### src/rtl/flag_branch_unit.sv
`default_nettype none
// ============================================================================
//  Module      : flag_branch_unit
//  Description : Architectural {Z,V,N} flag register fed by the ALU, plus a
//                fixed-latency branch-condition resolver with valid/ready
//                request handshake, flush, and a sticky HLT freeze.
//  Revision    : 1.0 - initial release
// ============================================================================
module flag_branch_unit (
    input  logic       clk,
    input  logic       rst,
    input  logic       ex_valid,
    input  logic [3:0] ex_op,
    input  logic [2:0] alu_flags,
    input  logic       br_valid,
    input  logic [2:0] br_ccc,
    input  logic       flush,
    output logic       br_ready,
    output logic [2:0] flags_q,
    output logic       br_resolved,
    output logic       br_taken,
    output logic       halted
);

    // ALU opcodes that matter to the flag register
    localparam logic [3:0] c_OP_ADD = 4'b0000;
    localparam logic [3:0] c_OP_SUB = 4'b0001;
    localparam logic [3:0] c_OP_XOR = 4'b0010;
    localparam logic [3:0] c_OP_SLL = 4'b0100;
    localparam logic [3:0] c_OP_SRA = 4'b0101;
    localparam logic [3:0] c_OP_ROR = 4'b0110;
    localparam logic [3:0] c_OP_HLT = 4'b1111;

    // Branch condition codes
    localparam logic [2:0] c_CC_NEQ = 3'b000;
    localparam logic [2:0] c_CC_EQ  = 3'b001;
    localparam logic [2:0] c_CC_GT  = 3'b010;
    localparam logic [2:0] c_CC_LT  = 3'b011;
    localparam logic [2:0] c_CC_GTE = 3'b100;
    localparam logic [2:0] c_CC_LTE = 3'b101;
    localparam logic [2:0] c_CC_OV  = 3'b110;

    typedef enum logic [1:0] {
        S_IDLE = 2'd0,
        S_EVAL = 2'd1,
        S_DONE = 2'd2
    } state_t;

    state_t     r_state;
    state_t     w_state_nxt;
    logic [2:0] r_flags;
    logic [2:0] r_ccc;
    logic       r_br_resolved;
    logic       r_br_taken;
    logic       r_halted;
    logic       w_accept;
    logic       w_cond;
    logic       w_z;
    logic       w_v;
    logic       w_n;

    assign flags_q     = r_flags;
    assign br_resolved = r_br_resolved;
    assign br_taken    = r_br_taken;
    assign halted      = r_halted;

    assign w_z = r_flags[2];
    assign w_v = r_flags[1];
    assign w_n = r_flags[0];

    // Handshake: ready in IDLE/DONE only; flush beats acceptance
    always_comb begin
        br_ready = ((r_state == S_IDLE) || (r_state == S_DONE)) && !r_halted && !rst;
        w_accept = br_valid && br_ready && !flush;
    end

    // Next-state logic for the resolver
    always_comb begin
        w_state_nxt = r_state;
        case (r_state)
            S_IDLE:  w_state_nxt = w_accept ? S_EVAL : S_IDLE;
            S_EVAL:  w_state_nxt = flush ? S_IDLE : S_DONE;
            S_DONE:  w_state_nxt = w_accept ? S_EVAL : S_IDLE;
            default: w_state_nxt = S_IDLE;
        endcase
    end

    // Condition evaluation of the captured code against the current flags
    always_comb begin
        w_cond = 1'b1;
        case (r_ccc)
            c_CC_NEQ: w_cond = !w_z;
            c_CC_EQ:  w_cond = w_z;
            c_CC_GT:  w_cond = !w_z && !w_n;
            c_CC_LT:  w_cond = w_n;
            c_CC_GTE: w_cond = w_z || !w_n;
            c_CC_LTE: w_cond = w_z || w_n;
            c_CC_OV:  w_cond = w_v;
            default:  w_cond = 1'b1;
        endcase
    end

    // Resolver state, captured condition code and registered outcome
    always_ff @(posedge clk) begin
        if (rst) begin
            r_state       <= S_IDLE;
            r_ccc         <= 3'b000;
            r_br_resolved <= 1'b0;
            r_br_taken    <= 1'b0;
        end else begin
            r_state <= w_state_nxt;
            if (w_accept) begin
                r_ccc <= br_ccc;
            end
            r_br_resolved <= (r_state == S_EVAL) && !flush;
            if ((r_state == S_EVAL) && !flush) begin
                r_br_taken <= w_cond;
            end
        end
    end

    // Flag register: full update for ADD/SUB, Z-only for logic/shift ops
    always_ff @(posedge clk) begin
        if (rst) begin
            r_flags <= 3'b000;
        end else if (ex_valid && !r_halted) begin
            case (ex_op)
                c_OP_ADD, c_OP_SUB: r_flags <= alu_flags;
                c_OP_XOR, c_OP_SLL, c_OP_SRA, c_OP_ROR: r_flags[2] <= alu_flags[2];
                default: r_flags <= r_flags;
            endcase
        end
    end

    // Sticky halt, cleared only by reset
    always_ff @(posedge clk) begin
        if (rst) begin
            r_halted <= 1'b0;
        end else if (ex_valid && (ex_op == c_OP_HLT)) begin
            r_halted <= 1'b1;
        end
    end

endmodule
`default_nettype wire

### config.mk
export PLATFORM = ihp-sg13g2
export DESIGN_NAME = flag_branch_unit
export DESIGN_NICKNAME = d
export VERILOG_FILES = /design/src/rtl/flag_branch_unit.sv
export SDC_FILE = /design/constraint.sdc
export NUM_CORES = 1
export LEC_CHECK = 0
export ABC_CLOCK_PERIOD_IN_PS = 800
export BUFFER_PORTS_ARGS = -buffer_cell sg13g2_buf_2
export CAP_MARGIN = 20
export CELL_PAD_IN_SITES_DETAIL_PLACEMENT = 0
export CELL_PAD_IN_SITES_GLOBAL_PLACEMENT = 1
export CORE_AREA = 20 20 83 86
export CTS_BUF_LIST = sg13g2_buf_4
export DETAILED_ROUTE_END_ITERATION = 6
export DIE_AREA = 0 0 103 106
export GPL_ROUTABILITY_DRIVEN = 0
export HOLD_SLACK_MARGIN = 0.02
export PLACE_DENSITY = 0.65
export SLEW_MARGIN = 25
export SYNTH_ARGS = -nofsm -noshare
export SYNTH_HDL_FRONTEND = slang
export SYNTH_SLANG_ARGS = --single-unit
### constraint.sdc
create_clock -name clk -period 0.8 [get_ports clk]
set_input_delay 0.04 -clock clk [delete_from_list [all_inputs] [get_ports clk]]
set_output_delay 0.04 -clock clk [all_outputs]
set_load 0.01 [all_outputs]
==> flow_summary.json <==
{
  "drv_fanout": 0,
  "rr_endpoint": "br_taken$_SDFFE_PP0P_",
  "end_kind": "register",
  "ys.flop_type": "dfrbpq_1",
  "synth_area_per_cell_um2": 18.4,
  "routed-wl-metal4_um": 0,
  "grt_antenna_before_repair": 0,
  "cts_buffer_depth": 2,
  "die_w_um": 103,
  "path_clk_slew_ps": 40,
  "clock_skew_ps": 1.58,
  "synth_commonest_cells": "dfrbpq_1, nor2b_1, mux2_1",
  "grt_max_degree": 8,
  "path_class": "reg2reg",
  "r2r_slack_ps": -10,
  "hpwl_um": 1720,
  "synth_top_cell_by_area": "dfrbpq_1",
  "status": "finished, violations left",
  "row_count": 16,
  "maxSlewHeadroom": 0.937,
  "crit_path_start_kind": "register",
  "maxSlewViolCount": 0,
  "htreeDepth": 1,
  "rsz0062_at_grt": "true",
  "yosys_warnings": 1,
  "placed_area_mm2": 0.00135,
  "netlist_instances": 53,
  "hold_path.class": "in2reg",
  "p_per_area_mw_per_mm2": 785,
  "vias_per_cell": 4.28,
  "synthesis.area_um2": 976,
  "maxCapViolCount": 0,
  "layout.nets": 120,
  "totalWireLength_um": 1990,
  "drt_iter0_drc": 8,
  "cts_sinks": 11,
  "worst_slack_ps": -12.9,
  "max_freq_ghz": 1.23,
  "ys_types": 18,
  "cts-root-buf": "buf_4",
  "r2r_start": "flags_q[0]$_SDFFE_PP0P_",
  "arrival_ps": 870,
  "layout_worst_path_cycle_share": 1.02,
  "worst-slew-pin-transition_ps": 158,
  "track_usage": 0.0280,
  "hold_path.startpoint": "alu_flags[1]",
  "synth.area.top_cells": "dfrbpq_1, mux2_1, nor2b_1",
  "design.die.area_mm2": 0.0109,
  "nFillCells": 259,
  "yosysTopAreaCellShare": 0.552,
  "yosysMostFrequentCell": "dfrbpq_1",
  "drive_above_1_share": 0.346,
  "hold_viol_final": 0,
  "total_power_w": 0.00114,
  "setup_viol": 4,
  "whs_path_depth": 3,
  "rr_worst_depth": 3,
  "insertion_delay_ps": 170,
  "wl_per_cell_um": 19.2,
  "cts_tree": "done",
  "required_ps": 860,
  "vias": 445,
  "seq_area_frac_synth": 0.552,
  "grt_pass1_vias": 518,
  "peakVddDrop_v": 0.00821,
  "grt_pass1_wl_um": 3160,
  "start_util": 0.259,
  "first_pass_iters": 3,
  "fin_area_mm2": 0.00145,
  "critPathMaxFanout": 4,
  "area_growth_pct": 48.5,
  "violations": "setup timing",
  "placement.io_buffers": 21,
  "antenna_cells": 0,
  "drc": 0,
  "wl_metal3_um": 854,
  "die_y_um": 106,
  "metal2_length_um": 1140,
  "ctsHoldBuffers": 0,
  "n_tap_cell": 0,
  "final_antenna_net_count": 0,
  "gr-total-overflow": 0,
  "ios": 22,
  "cts_buffers": 3,
  "coreArea_mm2": 0.00377,
  "ys_seq_elements": 11,
  "final.min_clock_period_ps": 813,
  "cellLeakagePower_nw": 149,
  "min_to": "flags_q[1]$_SDFFE_PP0P_"
}
-- cells in the final DEF (no fill, tap or decap), types with 2 or more instances in the layout --
cell type	instances
tiehi	11
mux2_1	6
buf_1	14
buf_4	4
nand2b_1	2
dfrbpq_2	4
dfrbpq_1	7
inv_1	5
nand2_1	3
buf_2	23
nor2b_1	8
nor3_1	2
a21oi_1	3
a221oi_1	2
nor3_2	2
-- cell type report --
cell class	count	area [µm²]	area share
Multi-Input combinational cell	36	428	0.295
Sequential cell	11	546	0.377
Timing Repair Buffer	38	325	0.224
Clock buffer	3	43.5	0.0300
Clock inverter	1	5.44	0.00375
Inverter	4	21.8	0.0150
Tie cell	11	79.8	0.0551
-- how the worst max path moves through the flow --
stage / depth (start not counted) / to / start / slack [ps]
3_3_place_gp: 5 / r_ccc[1]$_SDFFE_PP0P_ / r_state[0]$_SDFF_PP0_ / -6
2_1_floorplan: 4 / r_ccc[0]$_SDFFE_PP0P_ / halted$_SDFFE_PP0P_ / -70
6_report: 3 / br_taken$_SDFFE_PP0P_ / flags_q[0]$_SDFFE_PP0P_ / -10
3_5_place_dp: 4 / br_taken$_SDFFE_PP0P_ / r_ccc[0]$_SDFFE_PP0P_ / -40
4_1_cts: 5 / r_ccc[1]$_SDFFE_PP0P_ / r_state[0]$_SDFF_PP0_ / -20
5_1_grt: 5 / r_ccc[1]$_SDFFE_PP0P_ / r_state[0]$_SDFF_PP0_ / -90
-- report_power, final --
group / internal (W) / switching [W]
Clock: 0.000142 / 0.000118
Combinational: 0.0000633 / 0.0000448
Sequential: 0.000764 / 0.00000636
Total: 0.000969 / 0.000169
-- worst max-delay path: stages, from the launching register on --
cell and delay, ps:
dfrbpq_1 210, mux2_1 170, a221oi_1 170, a21o_1 140
-- per-stage QoR --
| stage | cells | utilization | worst slack, ps | setup TNS, ps | hold WS [ps] |
|---|---|---|---|---|---|
| final | 104 | 0.384 | -12.9 | -28.7 | 38.8 |
| after global routing | 104 | 0.384 | -88.8 | -304 | 44.9 |
| after CTS | 104 | 0.378 | -19.0 | -69.3 | 33.7 |
| after detailed placement | 98 | 0.359 | -37.5 | -62.5 | 216 |
| after global placement | 98 | 0.359 | -5.56 | -9.20 | 217 |
| after floorplan | 63 | - | -70.0 | -209 | 112 |
-- cells by family after synthesis --
kind of cell,share of synthesized area
flip-flops,0.552
buffers and inverters,0.0297
AND/OR/NAND/NOR,0.229
multiplexers,0.112
other,0.00743
AO/OA/AOI/OAI,0.0706
-- repair_timing --
action	in CTS	in global routing
setup buffers	2	0
setup endpoints to repair	5	7
gates resized for setup	2	5
pin swaps	2	3
gates cloned	0	0
-- sequential cells by signal (all words and copies together) (netlist names) --
register     cells
br_resolved      1
r_state          2
halted           1
flags_q          3
br_taken         1
r_ccc            3
-- layer usage --
metal   vias up  part of all wire  track usage
Metal4        0                 0            0
Metal5        -                 0            0
Metal1      281                 -            -
Metal2      164              0.57       0.0736
Metal3        0              0.43       0.0431
Note: power is estimated with default switching activity, not from simulation.
